File: config.mk
export PLATFORM = asap7
export DESIGN_NAME = ddr3_cmd_scheduler_flat
export DESIGN_NICKNAME = d
export VERILOG_FILES = /design/src/rtl/ddr3_cmd_scheduler_if.sv /design/src/rtl/ddr3_cmd_scheduler.sv /design/src/flat_wrapper.sv
export SDC_FILE = /design/constraint.sdc
export NUM_CORES = 1
export LEC_CHECK = 0
export BUFFER_PORTS_ARGS = -buffer_cell BUFx2_ASAP7_75t_R
export CAP_MARGIN = 40
export CORE_ASPECT_RATIO = 0.8
export CORE_MARGIN = 0.75
export CORE_UTILIZATION = 62
export CORNER = BC
export CTS_BUF_LIST = BUFx4_ASAP7_75t_R BUFx8_ASAP7_75t_R
export CTS_CLUSTER_SIZE = 8
export DETAILED_ROUTE_END_ITERATION = 8
export PLACE_DENSITY = 0.87
export SYNTH_ARGS = -nofsm -noshare
export SYNTH_HDL_FRONTEND = slang
export SYNTH_SLANG_ARGS = --single-unit
File: constraint.sdc
# times in ps, capacitances in fF
create_clock -name sysclk -period 590 [get_ports sysclk]
set_clock_uncertainty 20 [all_clocks]
set_input_delay 118 -clock sysclk [delete_from_list [all_inputs] [get_ports sysclk]]
set_output_delay 118 -clock sysclk [all_outputs]
set_load 2 [all_outputs]
File: src/rtl/ddr3_cmd_scheduler_if.sv
// Request and DDR3 command-bus bundle for the command scheduler.
// The master side is the requester/board; the slave side is the scheduler.
interface ddr3_cmd_scheduler_if #(
  parameter int ROW_W = 15,
  parameter int COL_W = 10,
  parameter int BA_W  = 3
);
  logic             init_done;
  logic             wr_req;
  logic             rd_req;
  logic [ROW_W-1:0] row;
  logic [COL_W-1:0] col;
  logic [BA_W-1:0]  bank;
  logic             wr_ack;
  logic             rd_ack;
  logic             busy;
  logic             ref_ovf;
  logic             CS;
  logic             RAS;
  logic             CAS;
  logic             WE;
  logic [14:0]      Addr_out;
  logic [BA_W-1:0]  BA_out;

  modport master (
    output init_done, wr_req, rd_req, row, col, bank,
    input  wr_ack, rd_ack, busy, ref_ovf, CS, RAS, CAS, WE, Addr_out, BA_out
  );

  modport slave (
    input  init_done, wr_req, rd_req, row, col, bank,
    output wr_ack, rd_ack, busy, ref_ovf, CS, RAS, CAS, WE, Addr_out, BA_out
  );
endinterface

File: src/rtl/ddr3_cmd_scheduler.sv
// DDR3 command sequencer: closed-page ACT -> WR|RD -> PRE(all) accesses for one
// write and one read requester, plus periodic refresh with priority over both.
// Each wait is a down-counter loaded with N-1 so the next command lands exactly
// N cycles after the current one. All pins are registered.
module ddr3_cmd_scheduler #(
  parameter int ROW_W    = 15,
  parameter int COL_W    = 10,
  parameter int BA_W     = 3,
  parameter int T_RCD    = 6,
  parameter int T_WR_END = 14,
  parameter int T_RD_END = 10,
  parameter int T_RP     = 6,
  parameter int T_RFC    = 110,
  parameter int T_REFI   = 1560
) (
  input  logic                sysclk,
  input  logic                RESET_SM,
  ddr3_cmd_scheduler_if.slave bus
);
  localparam int CNT_W  = 8;
  localparam int REFI_W = $clog2(T_REFI);

  // {RAS,CAS,WE} encodings; CS is driven separately
  localparam logic [2:0] CMD_NOP = 3'b111;
  localparam logic [2:0] CMD_ACT = 3'b011;
  localparam logic [2:0] CMD_WR  = 3'b100;
  localparam logic [2:0] CMD_RD  = 3'b101;
  localparam logic [2:0] CMD_PRE = 3'b010;
  localparam logic [2:0] CMD_REF = 3'b001;

  typedef enum logic [2:0] {S_IDLE, S_REF, S_ACT, S_WR, S_RD, S_PRE} state_t;

  state_t             state;
  logic [CNT_W-1:0]   cnt;
  logic [REFI_W-1:0]  refi_cnt;
  logic               ref_pend;
  logic               rr;
  logic               op_wr;
  logic [COL_W-1:0]   col_q;
  logic [BA_W-1:0]    ba_q;
  logic               refi_exp;
  logic               ref_take;
  logic               grant_wr;
  logic               cnt_done;

  assign refi_exp = bus.init_done && (refi_cnt == REFI_W'(T_REFI - 1));
  assign ref_take = (state == S_IDLE) && bus.init_done && ref_pend;
  // rr=0 favours the writer when both requesters are asking
  assign grant_wr = bus.wr_req && (!bus.rd_req || !rr);
  assign cnt_done = (cnt == '0);

  // Refresh interval timer, pending flag and sticky overflow
  always_ff @(posedge sysclk) begin
    if (RESET_SM) begin
      refi_cnt    <= '0;
      ref_pend    <= 1'b0;
      bus.ref_ovf <= 1'b0;
    end else begin
      if (bus.init_done)
        refi_cnt <= refi_exp ? '0 : refi_cnt + 1'b1;
      if (refi_exp) begin
        ref_pend <= 1'b1;
        if (ref_pend && !ref_take)
          bus.ref_ovf <= 1'b1;
      end else if (ref_take) begin
        ref_pend <= 1'b0;
      end
    end
  end

  // Column and bank captured at grant; row is only needed on the ACT cycle itself
  always_ff @(posedge sysclk) begin
    if (state == S_IDLE) begin
      col_q <= bus.col;
      ba_q  <= bus.bank;
    end
  end

  // Command FSM with registered pins; idle cycles drive NOP, or deselect before init
  always_ff @(posedge sysclk) begin
    if (RESET_SM) begin
      state                     <= S_IDLE;
      cnt                       <= '0;
      rr                        <= 1'b0;
      op_wr                     <= 1'b0;
      bus.busy                  <= 1'b0;
      bus.CS                    <= 1'b1;
      {bus.RAS, bus.CAS, bus.WE} <= CMD_NOP;
      bus.Addr_out              <= '0;
      bus.BA_out                <= '0;
      bus.wr_ack                <= 1'b0;
      bus.rd_ack                <= 1'b0;
    end else begin
      bus.CS                    <= ~bus.init_done;
      {bus.RAS, bus.CAS, bus.WE} <= CMD_NOP;
      bus.Addr_out              <= '0;
      bus.BA_out                <= '0;
      bus.wr_ack                <= 1'b0;
      bus.rd_ack                <= 1'b0;
      if (!cnt_done)
        cnt <= cnt - 1'b1;
      case (state)
        S_IDLE: begin
          if (bus.init_done) begin
            if (ref_pend) begin
              state                     <= S_REF;
              cnt                       <= CNT_W'(T_RFC - 1);
              bus.busy                  <= 1'b1;
              bus.CS                    <= 1'b0;
              {bus.RAS, bus.CAS, bus.WE} <= CMD_REF;
            end else if (bus.wr_req || bus.rd_req) begin
              state                     <= S_ACT;
              cnt                       <= CNT_W'(T_RCD - 1);
              op_wr                     <= grant_wr;
              bus.busy                  <= 1'b1;
              bus.CS                    <= 1'b0;
              {bus.RAS, bus.CAS, bus.WE} <= CMD_ACT;
              bus.Addr_out              <= 15'(bus.row);
              bus.BA_out                <= bus.bank;
            end
          end
        end
        S_REF: begin
          if (cnt_done) begin
            state    <= S_IDLE;
            bus.busy <= 1'b0;
          end
        end
        S_ACT: begin
          if (cnt_done) begin
            bus.CS       <= 1'b0;
            bus.Addr_out <= 15'(col_q);
            bus.BA_out   <= ba_q;
            rr           <= ~rr;
            if (op_wr) begin
              state                     <= S_WR;
              cnt                       <= CNT_W'(T_WR_END - 1);
              {bus.RAS, bus.CAS, bus.WE} <= CMD_WR;
              bus.wr_ack                <= 1'b1;
            end else begin
              state                     <= S_RD;
              cnt                       <= CNT_W'(T_RD_END - 1);
              {bus.RAS, bus.CAS, bus.WE} <= CMD_RD;
              bus.rd_ack                <= 1'b1;
            end
          end
        end
        S_WR, S_RD: begin
          if (cnt_done) begin
            state                     <= S_PRE;
            cnt                       <= CNT_W'(T_RP - 1);
            bus.CS                    <= 1'b0;
            {bus.RAS, bus.CAS, bus.WE} <= CMD_PRE;
            bus.Addr_out              <= 15'h0400;
          end
        end
        S_PRE: begin
          if (cnt_done) begin
            state    <= S_IDLE;
            bus.busy <= 1'b0;
          end
        end
        default: begin
          state    <= S_IDLE;
          bus.busy <= 1'b0;
        end
      endcase
    end
  end
endmodule

File: src/flat_wrapper.sv
// flat-port wrapper written by rule: the top's interface ports become plain ports
module ddr3_cmd_scheduler_flat 
#(
  parameter int ROW_W    = 15,
  parameter int COL_W    = 10,
  parameter int BA_W     = 3,
  parameter int T_RCD    = 6,
  parameter int T_WR_END = 14,
  parameter int T_RD_END = 10,
  parameter int T_RP     = 6,
  parameter int T_RFC    = 110,
  parameter int T_REFI   = 1560
)
  (sysclk, RESET_SM, bus_init_done, bus_wr_req, bus_rd_req, bus_row, bus_col, bus_bank, bus_wr_ack, bus_rd_ack, bus_busy, bus_ref_ovf, bus_CS, bus_RAS, bus_CAS, bus_WE, bus_Addr_out, bus_BA_out);
  ddr3_cmd_scheduler_if #(.ROW_W(ROW_W), .COL_W(COL_W), .BA_W(BA_W)) bus_i ();
  input  logic sysclk;
  input  logic RESET_SM;
  input wire logic [$bits(bus_i.init_done)-1:0] bus_init_done;
  input wire logic [$bits(bus_i.wr_req)-1:0] bus_wr_req;
  input wire logic [$bits(bus_i.rd_req)-1:0] bus_rd_req;
  input wire logic [$bits(bus_i.row)-1:0] bus_row;
  input wire logic [$bits(bus_i.col)-1:0] bus_col;
  input wire logic [$bits(bus_i.bank)-1:0] bus_bank;
  output wire logic [$bits(bus_i.wr_ack)-1:0] bus_wr_ack;
  output wire logic [$bits(bus_i.rd_ack)-1:0] bus_rd_ack;
  output wire logic [$bits(bus_i.busy)-1:0] bus_busy;
  output wire logic [$bits(bus_i.ref_ovf)-1:0] bus_ref_ovf;
  output wire logic [$bits(bus_i.CS)-1:0] bus_CS;
  output wire logic [$bits(bus_i.RAS)-1:0] bus_RAS;
  output wire logic [$bits(bus_i.CAS)-1:0] bus_CAS;
  output wire logic [$bits(bus_i.WE)-1:0] bus_WE;
  output wire logic [$bits(bus_i.Addr_out)-1:0] bus_Addr_out;
  output wire logic [$bits(bus_i.BA_out)-1:0] bus_BA_out;
  assign bus_i.init_done = bus_init_done;
  assign bus_i.wr_req = bus_wr_req;
  assign bus_i.rd_req = bus_rd_req;
  assign bus_i.row = bus_row;
  assign bus_i.col = bus_col;
  assign bus_i.bank = bus_bank;
  assign bus_wr_ack = bus_i.wr_ack;
  assign bus_rd_ack = bus_i.rd_ack;
  assign bus_busy = bus_i.busy;
  assign bus_ref_ovf = bus_i.ref_ovf;
  assign bus_CS = bus_i.CS;
  assign bus_RAS = bus_i.RAS;
  assign bus_CAS = bus_i.CAS;
  assign bus_WE = bus_i.WE;
  assign bus_Addr_out = bus_i.Addr_out;
  assign bus_BA_out = bus_i.BA_out;
  ddr3_cmd_scheduler #(.ROW_W(ROW_W), .COL_W(COL_W), .BA_W(BA_W), .T_RCD(T_RCD), .T_WR_END(T_WR_END), .T_RD_END(T_RD_END), .T_RP(T_RP), .T_RFC(T_RFC), .T_REFI(T_REFI)) u_core (.sysclk(sysclk), .RESET_SM(RESET_SM), .bus(bus_i));
endmodule
==> results of run 1 <==
logic make-up after synthesis:
| logic type | Yosys count | synth area share |
|---|---|---|
| compound gates | 68 | 0.171 |
| xor+xnor | 5 | 0.0193 |
| simple gates | 134 | 0.293 |
| flops | 64 | 0.448 |
| buf+inv | 52 | 0.0690 |
synthesized netlist by cell type:
cell type  number
AND5x1          1
BUFx3           3
OAI21x1         1
OR4x1           3
XNOR2x2         1
BUFx2           9
NOR3x1          1
XOR2x2          4
AO32x1          2
AO221x1         1
OR3x1           9
NOR2x1         35
OA31x2          1
BUFx6f          2
OA211x2         7
AND2x2         26
NAND2x1        21
AND4x2          1
AOI21x1         7
AND4x1          2
OR3x4           1
NAND2x2         1
AND3x1         20
OAI22x1         1
OR2x2           7
INVx1          38
DFFHQNx1       64
AND3x2          1
OR5x1           5
OA21x2         24
AOI22x1         1
AO21x1         23
layout by cell type, fill, tap and decap left out, types with 3 or more instances in the layout:
cell type / synthesis / routed
AND2x2: 26 / 26
AND3x1: 20 / 20
AO21x1: 23 / 23
AOI21x1: 7 / 7
BUFx2: 9 / 58
BUFx4: 0 / 12
DFFHQNx1: 64 / 64
INVx1: 38 / 38
NAND2x1: 21 / 21
NOR2x1: 35 / 35
OA211x2: 7 / 7
OA21x2: 24 / 24
OR2x2: 7 / 7
OR3x1: 9 / 9
OR4x1: 3 / 3
OR5x1: 5 / 5
XOR2x2: 4 / 4
metrics by stage:
step | total power [mW] | util | hold WS, ps
floorplan | 0.596 | - | 24.6
global placement | 0.613 | 0.721 | 26.3
detailed placement | 0.615 | 0.721 | 26.3
CTS | 0.727 | 0.746 | 27.0
global route | 0.751 | 0.746 | 28.5
finish | 0.728 | 0.746 | 27.2
worst paths after layout:
path	from	to	slack, ps	cells past startpoint
min reg2reg	u_core.bus.ref_ovf	u_core.bus.ref_ovf	27	2
min	u_core.bus.ref_ovf	u_core.bus.ref_ovf	27	2
max	u_core.state[0]	u_core.bus.Addr_out[10]	309	4
max reg2reg	u_core.state[0]	u_core.bus.Addr_out[10]	309	4
metal layers:
layer,wire length [µm],vias up
M4,68,55
M5,38,0
M3,311,183
M1,-,1176
M2,268,1398
M7,0,-
M6,0,0
power by group:
| group | total [mW] | switching [mW] | internal [mW] | leakage, nW |
|---|---|---|---|---|
| Clock | 0.116 | 0.0578 | 0.0580 | 1.20 |
| Combinational | 0.334 | 0.172 | 0.162 | 18.1 |
| Sequential | 0.278 | 0.0374 | 0.241 | 10.2 |
sequential cells by signal, indices dropped and copies added (netlist names), 3 cells and up:
| signal | cells |
|---|---|
| u_core.ba_q | 3 |
| u_core.cnt | 8 |
| u_core.state | 3 |
| u_core.bus.Addr_out | 15 |
| u_core.refi_cnt | 11 |
| u_core.col_q | 10 |
| u_core.bus.BA_out | 3 |
worst max-delay path: stages, from the launching register on:
cell      delay, ps
DFFHQNx1         59
AND3x2           69
AND3x1           68
AO32x1           32
AND2x2           15
final cells by class:
class                           instances  area, µm²  share of cell area
Multi-Input combinational cell        207       20.1               0.421
Sequential cell                        64       18.7               0.391
Timing Repair Buffer                   58       4.23              0.0885
Inverter                               38       1.66              0.0348
Tap cell                               52       1.52              0.0317
Clock buffer                           13       1.40              0.0293
Clock inverter                          3      0.204             0.00427
==> reports/metrics.cfg, run 1 <==
[synthesis]
yosysSeqAreaShare = 0.448
synth_area_um2 = 41.6
ys_ff_latch = 64
yosys.area.top_type_share = 0.448
avgSynthCellArea_um2 = 0.129
synthTopCellsByArea = DFFHQNx1 45%, NOR2x1 7.4%, OA21x2 5.9%
yosysUniqueCellTypes = 32
yosysWarnings = 1
synth_area_leader_cell = DFFHQNx1
synth_cells = 323
syn-num-nets = 356

[power]
p_per_area_nw_per_um2 = 15200
max-vdd-ir-drop_v = 0.00432
p_leak_nw = 29.5

[detailed_routing]
first_pass_iters = 3
remaining_drc_errors = 0
antenna_left = 0
wl_per_cell_um = 1.58
wirelength_um = 687
routed_via_density = 6.46
route.vias.total = 2812
dr.first_iter.drc_count = 51

[clock_network]
clock_path_buffers = 2
clk_latency_ps = 45
tritoncts = built
cts_resized = 0
htreeDepth = 3
clk_pin_slew_ps = 15
post-cts-setup-buffers = 0
cts_buffers = 9
cts.sinks = 64
cts_root_buf = BUFx4
ctsHoldBuffers = 0

[sta]
slew_headroom = 0.619
hold_viol_final = 0
setup_slack_ps = 309
period_share = 0.476
finalSetupTns_ps = 0
fin_crit_ps = 281
worstMarginPinSlew_ps = 122
drv_slew = 0
setup_viol = 0
fmax_mhz = 3560
rsz0062_at_grt = false

[placement]
hpwl_um = 504
post-place-cells = 419
place_area_um2 = 46.2
place_ws_ps = 288
numPortBuffers = 58
gp_congestion = 0.580

[floorplan]
rows = 26
ios = 59
start_util = 0.650
die-area_um2 = 94.1
core_um2 = 64.1
die_y_um = 8.83
dieWidth_um = 10.7

[critical_path]
worst_setup_path_start_kind = flip-flop
critPathKind = reg2reg
end_kind = flip-flop
required_ps = 608
crit_arrival_ps = 299
path_max_fanout = 33

[global_routing]
busiest_layer = M2
m4_usage = 0.0398
grt_use_m2 = 0.204
grt_max_degree = 34
gr-usage-m3 = 0.177
grt_pass1_wl_um = 1140
overflow = 0
gr-usage-all-layers = 0.0955
grt_pass1_vias = 2767

[run]
drv_cap = 0

[worst_hold_path]
min_path_type = reg2reg

[finish]
drive_gt1_frac = 0.386
instances_no_fill = 435
syn_to_final_growth_pct = 14.7
nNetsFinal = 411
final_area_um2 = 47.8
antennaDiodeCount = 0
fillers = 344

[status]
status = completed

(Power assumes the default switching activity.)
==> inputs of run 2 (changes only) <==
CORE_UTILIZATION = 52   (was 62)
PLACE_DENSITY = 0.78   (was 0.87)
clock period = 230 ps   (was 590 ps; I/O delays follow)
==> run 2 against run 1 <==
Effect of this change: combinational power increased to 2.7 times the previous value; worst setup slack got worse by 290 ps; wire length increased by 4.4%; global-route usage decreased by 1.1 points; die area increased by 16%; clock power increased to 2.6 times the previous value; highest routed layer unchanged; sequential cell count unchanged; total power increased to 2.6 times the previous value; non-clock buffer count increased by 34; fmax increased by 31%; via count increased by 3.5%.
==> reports/metrics.cfg, run 2 (same netlist as run 1, synthesis figures left out) <==
[status]
status = completed  ; unchanged

[detailed_routing]
top_layer_used = M5  ; unchanged
wl_per_cell_um = 1.51  ; was 1.58 µm
route.vias.total = 2910  ; was 2812
remaining_drc_errors = 0  ; unchanged
wl_m4_um = 66  ; was 68 µm
antenna_left = 0  ; unchanged
wirelength_um = 717  ; was 687 µm
wl_m3_um = 319  ; was 311 µm
dr.first_iter.drc_count = 71  ; was 51
routed_via_density = 6.13  ; was 6.46
first_pass_iters = 3  ; unchanged
wl_m2_um = 294  ; was 268 µm

[global_routing]
grt_max_degree = 29  ; was 34
grt_pass1_wl_um = 1190  ; was 1140 µm
overflow = 0  ; unchanged
grt_pass1_vias = 2762  ; was 2767
gr-usage-all-layers = 0.0845  ; was 0.0955

[sta]
fin_crit_ps = 215  ; was 281 ps
hold_slack_ps = 3.26  ; was 27.2 ps
period_share = 0.934  ; was 0.476
finalSetupTns_ps = 0  ; unchanged
drv_slew = 0  ; unchanged
hold_viol_final = 0  ; unchanged
rsz0062_at_grt = false  ; unchanged
fmax_mhz = 4650  ; was 3560 MHz
setup_viol = 0  ; unchanged
worstMarginPinSlew_ps = 75.7  ; was 122 ps
slew_headroom = 0.764  ; was 0.619

[placement]
numPortBuffers = 58  ; unchanged
post-place-cells = 438  ; was 419
place_area_um2 = 47.5  ; was 46.2 µm²
gp_congestion = 0.584  ; was 0.580
hpwl_um = 526  ; was 504 µm

[critical_path]
crit_arrival_ps = 233  ; was 299 ps
path_cells = AND4x1, AND5x1, AO21x1, AO21x1, OA211x2  ; was AND3x2, AND3x1, AO32x1, AND2x2
cpMaxStageDelayCell = DFFHQNx1  ; was AND3x2
crit_top_cell = AO21x1
crit_path_max_incr_delay_ps = 47  ; was 69 ps
end_kind = flip-flop  ; unchanged
ff2ff_setup_slack_ps = 15  ; was 309 ps
worst_setup_path_start_kind = flip-flop  ; unchanged
path_max_fanout = 7  ; was 33
critPathCapture = u_core.state[0]  ; was u_core.bus.Addr_out[10]
worstReg2RegStart = u_core.cnt[2]  ; was u_core.state[0]
cp-startpoint = u_core.cnt[2]  ; was u_core.state[0]
required_ps = 248  ; was 608 ps
rr_worst_depth = 5  ; was 4
timing.rr.end = u_core.state[0]  ; was u_core.bus.Addr_out[10]
critPathKind = reg2reg  ; unchanged

[clock_network]
clk_pin_slew_ps = 18  ; was 15 ps
clock_path_buffers = 2  ; unchanged
cts_buffers = 9  ; unchanged
cts.sinks = 64  ; unchanged
clk_latency_ps = 46  ; was 45 ps
tritoncts = built  ; unchanged
cts_resized = 0  ; unchanged
cts_root_buf = BUFx4  ; unchanged
htreeDepth = 3  ; unchanged

[power]
p_per_area_nw_per_um2 = 37800  ; was 15200 nW/µm²
p_leak_nw = 31.9  ; was 29.5 nW
p_comb_frac = 0.478  ; was 0.458
clock_power_share = 0.156  ; was 0.159
max-vdd-ir-drop_v = 0.0127  ; was 0.00432 V
seqPwrFrac = 0.366  ; was 0.382
p_switching_mw = 0.717  ; was 0.267 mW
p_int_mw = 1.20  ; was 0.461 mW
swShare = 0.374  ; was 0.367

[finish]
fillers = 404  ; was 344
largest_register_ffs = 15  ; unchanged
mostFrequentLayoutCells = 79 x BUFx2, 64 x DFFHQNx1, 38 x INVx1  ; was 64 x DFFHQNx1, 58 x BUFx2, 38 x INVx1
largest-register = u_core.bus.Addr_out  ; unchanged
antennaDiodeCount = 0  ; unchanged
final_area_um2 = 50.7  ; was 47.8 µm²
drive_gt1_frac = 0.436  ; was 0.386
syn_to_final_growth_pct = 21.8  ; was 14.7%
nNetsFinal = 445  ; was 411
instances_no_fill = 475  ; was 435
top_regs = u_core.bus.Addr_out (15), u_core.refi_cnt (11), u_core.col_q (10)  ; unchanged
final_common_cell = BUFx2  ; was DFFHQNx1

[floorplan]
core_um2 = 78.2  ; was 64.1 µm²
ios = 59  ; unchanged
rows = 29  ; was 26
die_y_um = 9.50  ; was 8.83 µm
dieWidth_um = 11.5  ; was 10.7 µm
start_util = 0.532  ; was 0.650
die-area_um2 = 109  ; was 94.1 µm²

[worst_hold_path]
min_path_type = in2reg  ; was reg2reg

[run]
drv_cap = 0  ; unchanged

## run 2: critical path, delay by kind of cell, from the launching register on
| kind | cells | cell delay [ps] |
|---|---|---|
| AOI/OAI and AO/OA | 3 | 55 |
| and+or+nand+nor | 2 | 83 |
| DFF | 1 | 47 |
## run 2: worst min-delay path by stage
stage	cells after the start	end	slack, ps	from
CTS	3	u_core.col_q[1]	3	bus_col[1]
detailed placement	2	u_core.col_q[2]	27	u_core.col_q[2]
global placement	2	u_core.col_q[2]	26	u_core.col_q[2]
global route	3	u_core.col_q[7]	0.6	bus_col[7]
finish	3	u_core.col_q[0]	3	bus_col[0]
floorplan	2	u_core.bus.ref_ovf	25	u_core.bus.ref_ovf
## run 2: what timing repair did
action | CTS | global route
hold buffers | 21 | 0
hold endpoints to repair | 17 | 0
setup buffers | 0 | 0
## run 2: area by class of cell
cell class	instances	area (µm²)	area share
Sequential cell	64	18.7	0.368
Tap cell	58	1.69	0.0334
Clock inverter	6	0.525	0.0104
Multi-Input combinational cell	207	20.1	0.396
Timing Repair Buffer	92	6.95	0.137
Inverter	38	1.66	0.0328
Clock buffer	10	1.09	0.0216
## run 2: power groups by stage
stage / Combinational (mW) / Sequential (mW) / Clock [mW]
global route: 0.957 / 0.708 / 0.314
global placement: 0.899 / 0.716 / 0
detailed placement: 0.903 / 0.717 / 0
CTS: 0.915 / 0.701 / 0.301
finish: 0.917 / 0.701 / 0.299
floorplan: 0.822 / 0.707 / 0
## run 2: metal layers
| layer | global-route usage | vias to the layer above |
|---|---|---|
| M7 | 0 | - |
| M3 | 0.152 | 149 |
| M6 | 0 | 0 |
| M4 | 0.0315 | 46 |
| M1 | - | 1244 |
| M5 | 0.0385 | 0 |
| M2 | 0.194 | 1471 |
## run 2: per-stage QoR
step,util,total power [mW],setup WS (ps)
final,0.648,1.92,15.1
after global routing,0.648,1.98,12.9
after CTS,0.648,1.92,17.7
after detailed placement,0.608,1.62,11.6
after global placement,0.608,1.62,13.2
after floorplan,-,1.53,21.6
==> inputs of run 3 (changes only) <==
RECOVER_POWER = 50   (was default)
==> run 3 against run 2 <==
Effect of this change: worst hold slack worse by 0.069 ps; final area fell by 0.12%; largest power group unchanged; highest routed layer unchanged; register-to-register slack about the same; combinational power shrank 0.7%.
==> reports/metrics.cfg, run 3 (same netlist as run 1, synthesis figures left out) <==
[critical_path]
cpMaxStageDelayCell = DFFHQNx1  ; unchanged
crit_arrival_ps = 233  ; about the same
end_kind = flip-flop  ; unchanged
path_cells = AND4x1, AND5x1, AO21x1, AO21x1, OA211x2  ; unchanged
cp-startpoint = u_core.cnt[2]  ; unchanged
required_ps = 248  ; about the same
crit_top_cell = AO21x1  ; unchanged
path_max_fanout = 7  ; unchanged
ff2ff_setup_slack_ps = 15  ; about the same
worst_setup_path_start_kind = flip-flop  ; unchanged
rr_worst_depth = 5  ; unchanged
timing.rr.end = u_core.state[0]  ; unchanged
worstReg2RegStart = u_core.cnt[2]  ; unchanged
crit_path_max_incr_delay_ps = 47  ; about the same
critPathKind = reg2reg  ; unchanged

[status]
status = completed  ; unchanged

[floorplan]
ios = 59  ; unchanged
dieWidth_um = 11.5  ; unchanged
die-area_um2 = 109  ; unchanged
die_y_um = 9.50  ; unchanged
rows = 29  ; unchanged
core_um2 = 78.2  ; unchanged
start_util = 0.532  ; unchanged

[worst_hold_path]
min_path_cells = 3  ; unchanged
min_to = u_core.col_q[0]  ; unchanged
min_from = bus_col[0]  ; unchanged
min_path_type = in2reg  ; unchanged

[finish]
antennaDiodeCount = 0  ; unchanged
top_regs = u_core.bus.Addr_out (15), u_core.refi_cnt (11), u_core.col_q (10)  ; unchanged
final_area_um2 = 50.6  ; was 50.7 µm²
fillers = 407  ; was 404
final_common_cell = BUFx2  ; unchanged
fin_util = 0.647  ; was 0.648
nNetsFinal = 445  ; unchanged
largest-register = u_core.bus.Addr_out  ; unchanged
syn_to_final_growth_pct = 21.6  ; was 21.8%
mostFrequentLayoutCells = 82 x BUFx2, 64 x DFFHQNx1, 38 x INVx1  ; was 79 x BUFx2, 64 x DFFHQNx1, 38 x INVx1
drive_gt1_frac = 0.434  ; was 0.436
largest_register_ffs = 15  ; unchanged

[sta]
slew_headroom = 0.764  ; about the same
fin_crit_ps = 215  ; about the same
period_share = 0.934  ; about the same
drv_slew = 0  ; unchanged
rsz0062_at_grt = false  ; unchanged
worstMarginPinSlew_ps = 75.5  ; was 75.7 ps
finalSetupTns_ps = 0  ; unchanged
setup_viol = 0  ; unchanged
fmax_mhz = 4650  ; about the same
hold_viol_final = 0  ; unchanged

[detailed_routing]
remaining_drc_errors = 0  ; unchanged
wirelength_um = 717  ; unchanged
antenna_left = 0  ; unchanged
route.vias.total = 2912  ; was 2910
wl_per_cell_um = 1.51  ; unchanged
first_pass_iters = 3  ; unchanged
dr.first_iter.drc_count = 72  ; was 71
routed_via_density = 6.13  ; about the same

[placement]
place_area_um2 = 47.5  ; unchanged
numPortBuffers = 58  ; unchanged
gp_congestion = 0.584  ; unchanged
hpwl_um = 526  ; unchanged

[clock_network]
tritoncts = built  ; unchanged
clk_pin_slew_ps = 18  ; about the same
cts_root_buf = BUFx4  ; unchanged
clk_latency_ps = 46  ; about the same
clock_path_buffers = 2  ; unchanged
cts_buffers = 9  ; unchanged
htreeDepth = 3  ; unchanged
cts.sinks = 64  ; unchanged

[power]
p_leak_nw = 31.7  ; was 31.9 nW
p_per_area_nw_per_um2 = 37800  ; about the same
max-vdd-ir-drop_v = 0.0127  ; about the same

[global_routing]
grt_max_degree = 29  ; unchanged
overflow = 0  ; unchanged
grt_pass1_wl_um = 1190  ; unchanged
gr-usage-all-layers = 0.0845  ; unchanged
grt_pass1_vias = 2762  ; unchanged

[run]
drv_cap = 0  ; unchanged

-- run 3: critical path: cells and delay by family (launching register included) --
kind | cells | cell delay (ps)
simple gates | 2 | 83
compound gates | 3 | 55
flops | 1 | 47
-- run 3: how the worst max path moves through the flow --
stage | end | slack (ps) | cells after the start
floorplan | u_core.state[2] | 22 | 7
global placement | u_core.refi_cnt[10] | 13 | 6
detailed placement | u_core.refi_cnt[10] | 12 | 6
CTS | u_core.state[0] | 18 | 5
global route | u_core.cnt[6] | 9 | 5
finish | u_core.state[0] | 15 | 5
-- run 3: timing repair --
| item | in CTS | in global routing |
|---|---|---|
| setup buffers | 0 | 0 |
| hold buffers | 21 | 0 |
| endpoints found under the hold margin | 17 | 0 |
| resized for setup | 0 | 0 |
-- run 3: final cells by class --
type | instances | area [µm²] | share of cell area
multi-input combinational | 207 | 20.1 | 0.397
sequential | 64 | 18.7 | 0.369
timing repair buffer | 92 | 6.91 | 0.137
tap | 58 | 1.69 | 0.0334
inverter | 38 | 1.66 | 0.0328
clock buffer | 10 | 1.09 | 0.0216
clock inverter | 6 | 0.525 | 0.0104
-- run 3: routing by layer --
layer | track usage | vias up | wire length [µm]
M3 | 0.152 | 147 | 321
M4 | 0.0315 | 48 | 63
M2 | 0.194 | 1473 | 295
M1 | - | 1244 | -
M6 | 0 | 0 | 0
M7 | 0 | - | 0
M5 | 0.0385 | 0 | 37
-- run 3: power breakdown --
part | internal, mW | total [mW] | switching (mW)
sequential | 0.617 | 0.701 | 0.0837
combinational | 0.448 | 0.911 | 0.464
clock | 0.130 | 0.299 | 0.169
-- run 3: stage by stage --
stage | worst slack (ps) | hold slack (ps) | total power [mW] | instances
detailed placement | 11.6 | 26.8 | 1.62 | 438
finish | 15.1 | 3.19 | 1.91 | 475
global placement | 13.2 | 26.4 | 1.62 | 438
floorplan | 21.6 | 24.6 | 1.53 | 323
global route | 8.65 | 0.629 | 1.97 | 475
CTS | 17.7 | 2.53 | 1.92 | 475
